**config.mk**
```make
export PLATFORM = asap7
export DESIGN_NAME = mem_arbiter
export DESIGN_NICKNAME = d
export VERILOG_FILES = /design/src/rtl/mem_arb_pkg.sv /design/src/rtl/mem_arb_watchdog.sv /design/src/rtl/mem_arbiter.sv
export SDC_FILE = /design/constraint.sdc
export NUM_CORES = 1
export LEC_CHECK = 0
export ABC_AREA = 1
export BUFFER_PORTS_ARGS = -buffer_cell BUFx2_ASAP7_75t_R
export CORE_MARGIN = 1.5
export CORE_UTILIZATION = 35
export CORNER = BC
export DETAILED_ROUTE_END_ITERATION = 7
export PLACE_DENSITY = 0.75
export SYNTH_ARGS = -nofsm -noshare
export SYNTH_HDL_FRONTEND = slang
export SYNTH_SLANG_ARGS = --single-unit
export TNS_END_PERCENT = 30
```
**constraint.sdc**
```tcl
# times in ps, capacitances in fF
create_clock -name clk -period 417 [get_ports clk]
set_input_delay 83.4 -clock clk [delete_from_list [all_inputs] [get_ports clk]]
set_output_delay 83.4 -clock clk [all_outputs]
set_load 10 [all_outputs]
```
**src/rtl/mem_arb_pkg.sv**
```systemverilog
// Shared types and constants for the
// core/debug unified-memory arbiter.
package mem_arb_pkg;

  typedef enum logic [1:0] {
    ST_IDLE = 2'd0,
    ST_CORE = 2'd1,
    ST_DBG  = 2'd2
  } arb_state_t;

  localparam logic OWN_CORE = 1'b0;
  localparam logic OWN_DBG  = 1'b1;

  localparam int unsigned TIMEOUT_DEF = 255;

endpackage

```
**src/rtl/mem_arb_watchdog.sv**
```systemverilog
// Transfer watchdog: counts stalled cycles
// and flags the cycle that reaches the limit.
module mem_arb_watchdog
  import mem_arb_pkg::*;
#(
  parameter int unsigned TIMEOUT = TIMEOUT_DEF
) (
  input  logic clk,
  input  logic rst_n,
  input  logic clr,
  input  logic run,
  output logic expired
);

  localparam int CW = $clog2(TIMEOUT + 1);
  localparam logic [CW-1:0] LAST =
    CW'(TIMEOUT - 1);

  logic [CW-1:0] cnt;

  // clear on grant, count each stalled cycle
  always_ff @(posedge clk or negedge rst_n) begin
    if (!rst_n) begin
      cnt <= '0;
    end else if (clr) begin
      cnt <= '0;
    end else if (run) begin
      cnt <= cnt + CW'(1);
    end
  end

  assign expired = run && (cnt == LAST);

endmodule

```
**src/rtl/mem_arbiter.sv**
```systemverilog
// Round-robin arbiter between core and debug
// loader for one unified-memory port.
module mem_arbiter
  import mem_arb_pkg::*;
#(
  parameter int unsigned ADDR_W  = 32,
  parameter int unsigned DATA_W  = 32,
  parameter int unsigned TIMEOUT = TIMEOUT_DEF
) (
  input  logic              clk,
  input  logic              rst_n,
  input  logic              c_req,
  input  logic              c_we,
  input  logic [ADDR_W-1:0] c_addr,
  input  logic [DATA_W-1:0] c_wdata,
  output logic              c_ack,
  output logic [DATA_W-1:0] c_rdata,
  output logic              c_err,
  input  logic              d_req,
  input  logic              d_we,
  input  logic [ADDR_W-1:0] d_addr,
  input  logic [DATA_W-1:0] d_wdata,
  output logic              d_ack,
  output logic [DATA_W-1:0] d_rdata,
  output logic              d_err,
  output logic              m_req,
  output logic              m_we,
  output logic [ADDR_W-1:0] m_addr,
  output logic [DATA_W-1:0] m_wdata,
  input  logic              m_ack,
  input  logic [DATA_W-1:0] m_rdata,
  output logic              busy,
  output logic              owner
);

  arb_state_t state_q;
  arb_state_t state_d;
  logic       last_q;
  logic       last_d;

  logic [ADDR_W-1:0] addr_q;
  logic              we_q;
  logic [DATA_W-1:0] wdata_q;

  logic gnt_c;
  logic gnt_d;
  logic in_xfer;
  logic run;
  logic expired;
  logic done;
  logic is_core;
  logic is_dbg;

  assign in_xfer = (state_q != ST_IDLE);
  assign is_core = (state_q == ST_CORE);
  assign is_dbg  = (state_q == ST_DBG);
  assign run     = in_xfer && !m_ack;
  assign done    = m_ack || expired;

  // arbitration and next-state selection
  always_comb begin
    state_d = state_q;
    last_d  = last_q;
    gnt_c   = 1'b0;
    gnt_d   = 1'b0;
    unique case (state_q)
      ST_IDLE: begin
        unique case (1'b1)
          (c_req && d_req): begin
            if (last_q == OWN_DBG) begin
              gnt_c = 1'b1;
            end else begin
              gnt_d = 1'b1;
            end
          end
          (c_req && !d_req): gnt_c = 1'b1;
          (!c_req && d_req): gnt_d = 1'b1;
          default: ;
        endcase
        if (gnt_c) begin
          state_d = ST_CORE;
        end else if (gnt_d) begin
          state_d = ST_DBG;
        end
      end
      ST_CORE: begin
        if (done) begin
          state_d = ST_IDLE;
          last_d  = OWN_CORE;
        end
      end
      ST_DBG: begin
        if (done) begin
          state_d = ST_IDLE;
          last_d  = OWN_DBG;
        end
      end
      default: state_d = ST_IDLE;
    endcase
  end

  // state and round-robin history
  always_ff @(posedge clk or negedge rst_n) begin
    if (!rst_n) begin
      state_q <= ST_IDLE;
      last_q  <= OWN_DBG;
    end else begin
      state_q <= state_d;
      last_q  <= last_d;
    end
  end

  // capture the winner's request at grant
  always_ff @(posedge clk or negedge rst_n) begin
    if (!rst_n) begin
      addr_q  <= '0;
      we_q    <= 1'b0;
      wdata_q <= '0;
    end else if (gnt_c) begin
      addr_q  <= c_addr;
      we_q    <= c_we;
      wdata_q <= c_wdata;
    end else if (gnt_d) begin
      addr_q  <= d_addr;
      we_q    <= d_we;
      wdata_q <= d_wdata;
    end
  end

  mem_arb_watchdog #(
    .TIMEOUT (TIMEOUT)
  ) u_wdog (
    .clk     (clk),
    .rst_n   (rst_n),
    .clr     (gnt_c || gnt_d),
    .run     (run),
    .expired (expired)
  );

  assign m_req   = in_xfer;
  assign m_we    = we_q;
  assign m_addr  = addr_q;
  assign m_wdata = wdata_q;

  assign busy  = in_xfer;
  assign owner = is_dbg;

  // a real ack wins over a same-cycle expiry
  assign c_ack   = is_core && done;
  assign c_err   = is_core && expired;
  assign c_rdata = (is_core && m_ack) ? m_rdata : '0;

  assign d_ack   = is_dbg && done;
  assign d_err   = is_dbg && expired;
  assign d_rdata = (is_dbg && m_ack) ? m_rdata : '0;

endmodule

```
==> results.md, run 1 <==
- For flop-to-flop paths, the worst setup slack is 148 ps.
- The number of clock sinks seen by CTS is 76.
- The count of endpoints failing hold in the final timing report is 0.
- The count of port buffers added during placement is 302.
- The x dimension of the die is 17.4 um.
- The instance count along the most critical hold path is 1.
- The total track usage is 8.08%.
- The worst hold path begins at m_addr[11].
- The first global-routing pass estimated 3.12 mm of wire.
- The initial utilization of the core area, before any placement, comes to 36.0%.
- The TritonCTS clock tree is done.
- The worst relative slew slack is 1.44%.
- The region available for standard cell placement spans 201 um^2.
- The total count of max-transition violations in the final report is 0.
- The M2 routed wirelength after detailed routing is 714 um.
- The cell count after synthesis is 519.
- Across the VDD grid, the largest voltage drop is 4300 uV.
- The clock slew at the register clock pins of the worst setup and hold paths is 17 ps.
- After synthesis, the most frequently instantiated cells are INVx1, DFFASRHQNx1, AOI21x1, AND3x1.
- Measured on the finished design, the core utilization comes to 49.3%.
- Setup violations remaining at the end of the flow were counted as 0.
- The antenna diode instance count is 0.
- For this run, asynchronously set or reset flops after synthesis account for 100%.
- The cell area that synthesis handed to floorplanning was 72.3 um^2.
- The half-perimeter wire length after placement is 1.66 mm.
- In this run, post-CTS hold repair placed 0 buffers.
- The I/O pin count is 303.
- The flow ran to the end, and the final reports show no timing, DRC or antenna violations.
- The cell depth of the worst flop-to-flop path is 5.
- The largest total area in the synthesized netlist belongs to DFFASRHQNx1.
- The wire length on M3 is 839 um.
- The DRC violations left is 0.
- The arrival time at the worst endpoint is 267 ps.
- For the pin with the worst max-slew slack, the measured transition is 315 ps.
- The largest fanout on the critical path is 35.
- The post-route minimum period is 350 ps.
- The worst setup path is launched from a flop.
- The launch point of the worst reg-to-reg path is state_q[0].
- Summing all multi-input logic gate instances after layout gives 35.1 um^2.
- The top cell type by area accounts for 39.9% of the synthesized area.
- The detailed-router iteration count before antenna repair is 4.
- STA classifies the critical path endpoint as a primary output.
- The clock latency of the later-clocked register in the worst-skew pair is 47 ps.
- The total power divided by cell area is 22700 nW/um^2.
- Counting the buffers created by CTS gives 9.
- The layout overhead on the synthesized area is 37.1%.
- The count of standard-cell rows is 52.
- The endpoint of the worst hold path is m_addr[11].
- On the final layout, the worst clock skew is 2.87 ps.
- The maximum clock rate is 2860 MHz.
- By area the synthesized netlist is led by DFFASRHQNx1, AOI22x1, AOI21x1, AND3x1, NAND2x1.
- The ratio of final minimum period to clock period is 83.9%.
- At the worst endpoint, the required time is 334 ps.
- Across the whole layout, storage elements account for 28.8 um^2.
- The most common cell in the netlist is INVx1.
- The fill cell total of the finished layout is 1065.
- In this run the worst hold path is classified as reg -> reg.
- Counting flops and latches in the post-synthesis netlist gives 76.
- The die height is 17.4 um.
- The total overflow left after global routing is 0.
- The root buffer cell is BUFx4.
- The post-CTS setup buffer count is 0.
- The total via count in the routed design is 6122.
- For this run, the number of Yosys warnings is 1.
- Routability-driven placement finished with a final weighted congestion of 0.548.
- Setup total negative slack on the finished layout was measured at 0 ps.
- The maximum level of the CTS H-tree is 3.
- The full die area is 302 um^2.
- Dividing the detail-routed wire length by the instance count gives 2.10 um.
- The fraction of layout instances using a drive strength above 1 is 39.6%.
- In the final design database the tool counted 1041 nets.
- Entering global routing, the biggest net connects 67 pins.
- The number of design-rule violations left by the first detailed-router iteration is 120.
- The number of global-route vias before repair was 5698.
- The per-instance average area after synthesis is 0.139 um^2.
- The critical register-to-register path endpoint is m_wdata[23].
- The leakage power is 0.0487 uW.
- The post-cts resize count is 0.
- Across the run, the number of max-cap violations was 0.
- In this run the deepest clock path goes through 2 buffers.
- For this block, the routed nets add up to 2.06 mm of wire.
- The M4 wirelength from detailed routing is 334 um.
- Setup repair after global routing left no endpoint under its margin.
- In this run the remaining antenna-violating nets after routing total 0.
- In the synthesized netlist the dominant register cell turns out to be DFFASRHQNx1.
- The number of distinct library cells after synthesis is 23.
- The per-cell via count in the routed design is 6.23.
- The setup path with the least slack is of type reg -> out.
- Sequential elements use 39.9% of the synthesized area.
[how the worst max path moves through the flow]
| stage | cells past startpoint | from | to |
|---|---|---|---|
| final | 5 | state_q[0] | d_err |
| after floorplan | 4 | state_q[0] | d_rdata[22] |
| after global routing | 5 | state_q[0] | d_err |
| after CTS | 5 | state_q[0] | d_err |
| after detailed placement | 6 | m_ack | c_ack |
| after global placement | 6 | m_ack | c_ack |
[critical path: stages, from the launching register on]
cell and delay [ps]:
DFFASRHQNx1 57, INVx1 14, NOR2x1 69, INVx1 35
NOR2x1 14, BUFx2 27
[cell usage in the layout, fill, tap and decap left out]
cell | netlist | layout
BUFx3 | 5 | 6
BUFx24 | 0 | 1
BUFx4 | 0 | 9
NOR3x1 | 2 | 2
NAND2x1 | 65 | 65
OAI21x1 | 7 | 7
BUFx2 | 18 | 303
AND3x1 | 67 | 67
BUFx6f | 12 | 4
AOI21x1 | 73 | 73
NAND3x1 | 2 | 2
INVx5 | 0 | 1
TIEHIx1 | 1 | 76
AND2x2 | 3 | 3
AO21x1 | 3 | 3
OR2x2 | 1 | 1
INVx2 | 2 | 2
BUFx12 | 0 | 2
BUFx8 | 0 | 1
NOR2x1 | 15 | 15
INVx1 | 78 | 78
AND2x4 | 1 | 1
INVx3 | 0 | 1
NAND2x2 | 13 | 13
DFFASRHQNx1 | 76 | 76
AOI22x1 | 65 | 65
OR3x1 | 1 | 1
[logic make-up after synthesis]
family | after synthesis | synth area share [%]
AND/OR/NAND/NOR | 170 | 22.1
AO/OA/AOI/OAI | 148 | 26.4
other | 1 | 0.0605
flip-flops | 76 | 39.9
buffers and inverters | 124 | 11.6
[state kept, by name, summed over array words and instances, names as in the netlist]
name / flops
last_q: 1
m_addr: 32
m_wdata: 32
m_we: 1
state_q: 2
u_wdog.cnt: 8
[area by class of cell]
| type | instances | area share [%] |
|---|---|---|
| clock buffer | 13 | 1.65 |
| clock inverter | 2 | 0.177 |
| inverter | 80 | 3.56 |
| multi-input combinational | 318 | 35.4 |
| sequential | 76 | 29.1 |
| tap | 104 | 3.06 |
| tie | 76 | 3.35 |
| timing repair buffer | 313 | 23.8 |
[per-stage QoR]
stage / total power, uW / worst slack [ps] / cells / hold slack (ps) / area (um^2)
floorplan: 1810 / 159 / 594 / 38.3 / 75.6
global placement: 2060 / 90.9 / 967 / 39.2 / 97.3
detailed placement: 2060 / 87.8 / 967 / 39.3 / 97.3
CTS: 2260 / 65.4 / 982 / 39.7 / 99.1
global route: 2330 / 53.6 / 982 / 40.4 / 99.1
finish: 2250 / 67.1 / 982 / 39.3 / 99.1
[power by group]
part           internal [uW]  switching, uW
combinational            421           1060
clock                    101           97.7
sequential               471            107
[metal layers]
| metal | vias to the layer above | global-route usage [%] | share of wire [%] |
|---|---|---|---|
| M7 | - | 0 | 0 |
| M6 | 0 | 0 | 0 |
| M5 | 0 | 4.31 | 8.2 |
| M4 | 149 | 5.80 | 16 |
| M3 | 446 | 13.6 | 41 |
| M2 | 3174 | 16.6 | 35 |
| M1 | 2353 | - | - |
Power figures use the tool's default switching activity.
==> run 2: changes to the inputs <==
--- a/config.mk
+++ b/config.mk
@@ -11,7 +11,7 @@
 export CORE_UTILIZATION = 35
 export CORNER = BC
 export DETAILED_ROUTE_END_ITERATION = 7
-export PLACE_DENSITY = 0.75
+export PLACE_DENSITY = 0.77
 export SYNTH_ARGS = -nofsm -noshare
 export SYNTH_HDL_FRONTEND = slang
 export SYNTH_SLANG_ARGS = --single-unit
==> constraint.sdc (replaced) <==
# times in ps, capacitances in fF
create_clock -name clk -period 315 [get_ports clk]
set_input_delay 63 -clock clk [delete_from_list [all_inputs] [get_ports clk]]
set_output_delay 63 -clock clk [all_outputs]
set_load 10 [all_outputs]
==> run 2 against run 1 <==
Net effect: flip-flop and latch count stayed put; worst setup slack worse by 53 ps; register-to-register slack worse by 67 ps; critical endpoint is now d_rdata[26].
==> results.md, run 2 (synthesis gave the netlist of run 1 again) <==
- The sum of negative setup slack is 0 ps.
- The total power divided by cell area is 29700 nW/um^2.
- The clock network is responsible for 8.3% of the overall power.
- On the critical path, the stage with the largest delay is an instance of DFFASRHQNx1.
- The origin of the worst setup path is state_q[0].
- The critical path goes through INVx1, NOR2x1, BUFx3, AND3x1, BUFx2.
- The final number of setup-violating endpoints is 0.
- The post-cts resize count is 0.
- The routed length per placed instance is 2.09 um.
- The die is 17.4 um wide.
- The leakage power is 0.0485 uW.
- Measured on the finished design, the core utilization comes to 49.4%.
- The class of the worst hold path is in -> reg.
- The internal power consumption is 1260 uW.
- In this run, CTS created clock tree buffers numbering 9.
- The later pin in the worst-skew pair is clocked with a latency of 48 ps.
- For this run, the top clock speed supported by timing is 3320 MHz.
- The total track usage is 8.07%.
- The library cell used most frequently in the layout, excluding fill and tap cells, is BUFx2.
- After floorplanning, the core was sized to cover 201 um^2.
- The M3 routing resource usage after global routing is 12.8%.
- The number of antenna diodes in the final layout is 0.
- The I/O pin count is 303.
- The root buffer cell is BUFx4.
- The pre-CTS setup slack is 69.6 ps.
- The worst relative slew slack is 37.6%.
- CTS built an H-tree with a depth of 3.
- The clock arrives with 2.68 ps of skew.
- Hold repair after CTS inserted 0 buffers.
- The critical path endpoint category is a primary output.
- The M4 wirelength from detailed routing is 316 um.
- The count of endpoints failing hold in the final timing report is 0.
- The TritonCTS clock tree is done.
- The die is 17.4 um tall.
- On the worst path, the slowest cell contributes a delay of 57 ps.
- Combinational logic burns 65.7% of the power.
- The family with the most delay on the worst path is buffers and inverters.
- The worst setup path is launched from a flop.
- In this run the power spent charging and discharging nets is 1690 uW.
- The worst setup slack after layout is 13.8 ps.
- Clock-pin slew was measured on the worst setup and hold paths at 22 ps.
- Of the total power, registers draw 26.0%.
- For this configuration, the core starts out at a cell density of 36.0%.
- The layer flagged by global routing as most heavily used is M2.
- The required arrival time at the worst endpoint is 252 ps.
- The tool flagged a number of max-cap violations equal to 0.
- The critical path contains buffers and inverters numbering 3 combined.
- The half-perimeter wire length after placement is 1.66 mm.
- The number of clock sinks seen by CTS is 76.
- Of all nets on the critical path, the largest fanout is 28.
- The DRC violations left is 0.
- In this run, the number of DRC markers left after iteration 0 of detailed routing was 87.
- Net switching is 57.3% of the power.
- The final routed wirelength across all metal layers is 2.06 mm.
- Global routing consumed, on the M2 layer, 17.4% of the routing resources.
- The startpoint identified for the worst register-to-register timing path is state_q[0].
- The peak supply drop is 6820 uV.
- The number of global-route vias before repair is 5728.
- Detailed routing placed a total of 808 um of wire on M3.
- The full die area is 302 um^2.
- The classification of the worst setup path is reg -> out.
- The worst min-delay path startpoint is d_addr[25].
- The flow ran to the end, and the final reports show no timing, DRC or antenna violations.
- The worst path in the final design needs a cycle of 301 ps, including I/O delays and setup.
- The M2 routed wirelength after detailed routing is 747 um.
- Across all layers, the routed design uses 6236 vias.
- Leaving out fill and tap cells, the most frequent cells in the layout are BUFx2, INVx1, DFFASRHQNx1, TIEHIx1, AOI21x1.
- Dividing the detail-routed via count by the number of cells gives 6.31.
- The fraction of layout instances using a drive strength above 1 is 40.0%.
- From synthesis to final layout, the design area changed by 37.2%.
- Summed over all layers, the global routing overflow is 0.
- The number of nets with antenna violations after detailed routing is 0.
- The number of buffers on the longest clock path is 2.
- At the pin with the least slew margin, the transition time is 200 ps.
- Setup repair after global routing left no endpoint under its margin.
- The count of port buffers added during placement is 302.
- The post-CTS setup buffer count is 0.
- The total count of max-transition violations in the final report is 0.
- The count of standard-cell rows is 52.
- The arrival time at the worst endpoint is 238 ps.
- Global routing consumed, on the M4 layer, 5.43% of the routing resources.
- Entering global routing, the biggest net connects 67 pins.
- Before antenna repair, the detailed router went through 3 iterations.
- The total number of nets in the final design is 1046.
- The global-route wire length before repair is 3.13 mm.
- The routability-driven placement congestion ratio is 0.553.
- The final critical path takes up 95.6% of the cycle.
-- run 2: cell types whose count changed in the layout (fill, tap and decap cells not counted) --
cell / before / now
BUFx12: 2 / 0
BUFx6f: 4 / 6
INVx5: 1 / 3
INVx3: 1 / 0
BUFx2: 303 / 302
INVx4: 0 / 3
BUFx3: 6 / 10
BUFx24: 1 / 0
-- run 2: path summary, 6_finish.rpt --
| kind | slack, ps | end | cells after the start |
|---|---|---|---|
| worst max-delay path | 14 | d_rdata[26] | 5 |
| min in group asynchronous | 33 | m_wdata[25] | 1 |
| worst min register to register | 40 | m_addr[19] | 1 |
| max in group asynchronous | 201 | m_wdata[27] | 2 |
| worst max register to register | 81 | m_addr[18] | 5 |
| worst min-delay path | 25 | m_addr[25] | 3 |
-- run 2: worst register-to-register path: stages (launching register included) --
cell         delay, ps
DFFASRHQNx1         58
AND2x4              26
NAND2x2             13
BUFx6f              31
AOI21x1             77
AOI22x1             17
-- run 2: per-layer routing --
metal / up-vias / part of all wire, %
M1: 2364 / -
M2: 3257 / 36
M3: 461 / 39
M4: 154 / 15
M5: 0 / 9.3
M6: 0 / 0
M7: - / 0
-- run 2: cell type report --
cell class              count  area [um^2]
clock buffers              10         1.09
clock inverters             6        0.569
fillers                  1098          102
inverters                  80         3.53
multi-input cells         318         35.1
flip-flops and latches     76         28.8
well taps                 104         3.03
tie cells                  76         3.32
repair buffers            318         23.8
-- run 2: per-stage QoR --
stage / std cells / power, uW / instance area [um^2] / hold slack (ps)
6_report: 988 / 2950 / 99.2 / 25.3
5_1_grt: 988 / 3050 / 99.2 / 21.9
4_1_cts: 988 / 2960 / 99.2 / 23.6
3_5_place_dp: 972 / 2720 / 97.5 / 39.3
3_3_place_gp: 972 / 2710 / 97.5 / 39.2
2_1_floorplan: 594 / 2400 / 75.6 / 37.2
-- run 2: power by group through the flow --
stage	clock, uW	sequential (uW)	combinational, uW
2_1_floorplan	0	759	1640
3_3_place_gp	0	775	1940
3_5_place_dp	0	774	1950
4_1_cts	249	766	1950
5_1_grt	258	777	2010
6_report	244	766	1940
==> run 3: changes to the inputs <==
--- a/config.mk
+++ b/config.mk
@@ -11,6 +11,7 @@
 export CORE_UTILIZATION = 35
 export CORNER = BC
 export DETAILED_ROUTE_END_ITERATION = 7
+export GPL_TIMING_DRIVEN = 0
 export PLACE_DENSITY = 0.77
 export SYNTH_ARGS = -nofsm -noshare
 export SYNTH_HDL_FRONTEND = slang
==> run 3 against run 2 <==
Net effect: final cell count rose by 2.8%; flip-flop and latch count did not move; clock skew rose by 0.13 ps; combinational power rose by 5%; critical path depth did not move; via count rose by 3.4%; critical path type unchanged; largest power group unchanged.
==> results.md, run 3 (synthesis gave the netlist of run 1 again) <==
- After the first detailed-routing iteration, the DRC count stood at 80.
- The starting density of the core is 36.0%.
- After detailed routing, the average wire length per cell comes to 2.16 um.
- The area of all placed cells without fillers is 102 um^2.
- The floorplan step defined a core boundary enclosing 201 um^2.
- The repair_antennas step left the layout with diodes totalling 0.
- The post-cts resize count is 0.
- In this run the tightest slew margin relative to its limit is 14.9%.
- After clock tree synthesis, the clock-pin slew on the worst setup and hold paths is 20 ps.
- The routability-driven placement congestion ratio is 0.561.
- The largest fanout on the critical path is 10.
- The post-CTS setup buffer count is 0.
- The clock latency of the later-clocked register in the worst-skew pair is 48 ps.
- The count of standard-cell rows is 52.
- The total number of nets in the final design is 1074.
- The detailed-router iteration count before antenna repair is 3.
- The total count of max-transition violations in the final report came to 0.
- The ratio of final minimum period to clock period is 90.7%.
- The peak supply drop is 5510 uV.
- The classification of the worst setup path is reg -> out.
- The first global-routing pass estimated 3.32 mm of wire.
- Data on the critical path is required at its endpoint by 252 ps.
- The number of clock sinks seen by CTS is 76.
- In this run the worst hold path is classified as in -> reg.
- After routing, the total negative slack on setup checks comes to 0 ps.
- The count of endpoints failing hold in the final timing report was 0.
- The per-cell via count in the routed design is 6.34.
- The DRC violations left is 0.
- Across all register-to-register paths, the minimum setup slack is 132 ps.
- The flow ran to the end, and the final reports show no timing, DRC or antenna violations.
- Along the worst hold path, the cell count comes to 3.
- The die is 17.4 um tall.
- The final setup skew is 2.80 ps.
- The number of nets with antenna violations after detailed routing is 0.
- Summed over all nets, the half-perimeter wirelength after detailed placement is 1.77 mm.
- The final number of setup-violating endpoints is 0.
- The placed instances occupy a cell area of 101 um^2.
- The maximum number of pins on one net before global-route repair is 77.
- Setup repair after global routing left no endpoint under its margin.
- The total track usage is 8.64%.
- The fraction of layout instances using a drive strength above 1 is 41.9%.
- The number of buffers on the longest clock path is 2.
- The tool flagged a number of max-cap violations equal to 0.
- The library cell used most frequently in the layout, excluding fill and tap cells, is BUFx2.
- The startpoint class of the critical path is a flop.
- The total via count in the routed design is 6446.
- The count of hold-fix buffers inserted at cts is 0.
- The number of global-route vias before repair came to 6097.
- The arrival time at the worst endpoint is 223 ps.
- The I/O pin count is 303.
- For the pin with the worst max-slew slack, the measured transition is 272 ps.
- The root buffer cell is BUFx4.
- The final routed wirelength across all metal layers is 2.20 mm.
- The leakage power is 0.0516 uW.
- Relative to the synthesized area, the layout overhead comes to 41.5%.
- TritonCTS built the clock tree.
- The total power divided by cell area is 29900 nW/um^2.
- The worst path in the final design needs a cycle of 286 ps, including I/O delays and setup.
- Static timing analysis puts the maximum clock frequency at 3500 MHz.
- The H-tree was split into 3 levels.
- Leaving out fill and tap cells, the most frequent cells in the layout are BUFx2, INVx1, DFFASRHQNx1, TIEHIx1, AOI21x1.
- The full die area is 302 um^2.
- The worst register-to-register path has a depth of 6.
- The x dimension of the die is 17.4 um.
- The aggregate global routing overflow is 0.
- The critical path endpoint category is a primary output.
- The number of buffers inserted during clock tree synthesis is 9.
- Input and output buffers added on the ports amount to 302.
## run 3: cell count changes in the layout (fill, tap and decap cells not counted)
cell	before	now
BUFx12f	0	2
BUFx6f	6	12
INVx3	0	1
BUFx4f	0	7
INVx4	3	4
BUFx3	10	5
BUFx2	302	320
BUFx8	1	2
INVx5	3	0
## run 3: cell type report
| type | count | area [um^2] |
|---|---|---|
| fill | 1112 | 98.6 |
| multi-input combinational | 318 | 35.1 |
| sequential | 76 | 28.8 |
| timing repair buffer | 302 | 22.0 |
| buffer | 44 | 4.84 |
| inverter | 80 | 3.53 |
| tie | 76 | 3.32 |
| tap | 104 | 3.03 |
| clock buffer | 11 | 1.27 |
| clock inverter | 5 | 0.423 |
## run 3: through the flow
| stage | hold slack, ps | utilization [%] | instances | setup slack (ps) | power (uW) |
|---|---|---|---|---|---|
| after global routing | 23.5 | 50.9 | 1016 | 17.8 | 3160 |
| after global placement | 39.2 | 50.1 | 1000 | 73.5 | 2820 |
| after detailed placement | 39.3 | 50.1 | 1000 | 73.8 | 2830 |
| after CTS | 25.1 | 50.9 | 1016 | 26.3 | 3070 |
| final | 26.5 | 50.9 | 1016 | 29.4 | 3060 |
| after floorplan | 37.2 | - | 594 | 77.8 | 2400 |
## run 3: worst paths after layout
check,start,end
setup / recovery,state_q[1],c_rdata[26]
hold / removal,d_addr[25],m_addr[25]
setup reg to reg,state_q[0],m_wdata[10]
hold reg to reg,m_addr[29],m_addr[29]
max in group asynchronous,rst_n,last_q
min in group asynchronous,rst_n,m_wdata[25]
## run 3: layer usage
| layer | vias up | global-route usage, % | routed length, um |
|---|---|---|---|
| M3 | 511 | 14.2 | 870 |
| M1 | 2420 | - | - |
| M7 | - | 0 | 0 |
| M2 | 3356 | 19.3 | 825 |
| M4 | 159 | 5.05 | 315 |
| M6 | 0 | 0 | 0 |
| M5 | 0 | 4.64 | 184 |
## run 3: worst max-delay path, stage by stage (launching register included)
cell,delay [ps]
DFFASRHQNx1,55
INVx1,19
NOR2x1,21
BUFx2,28
AND3x1,22
BUFx2,26
## run 3: power by group
part	internal [uW]	total, uW	switching, uW
Clock	106	246	140
Sequential	625	767	142
Combinational	609	2040	1430
Total	1340	3060	1720
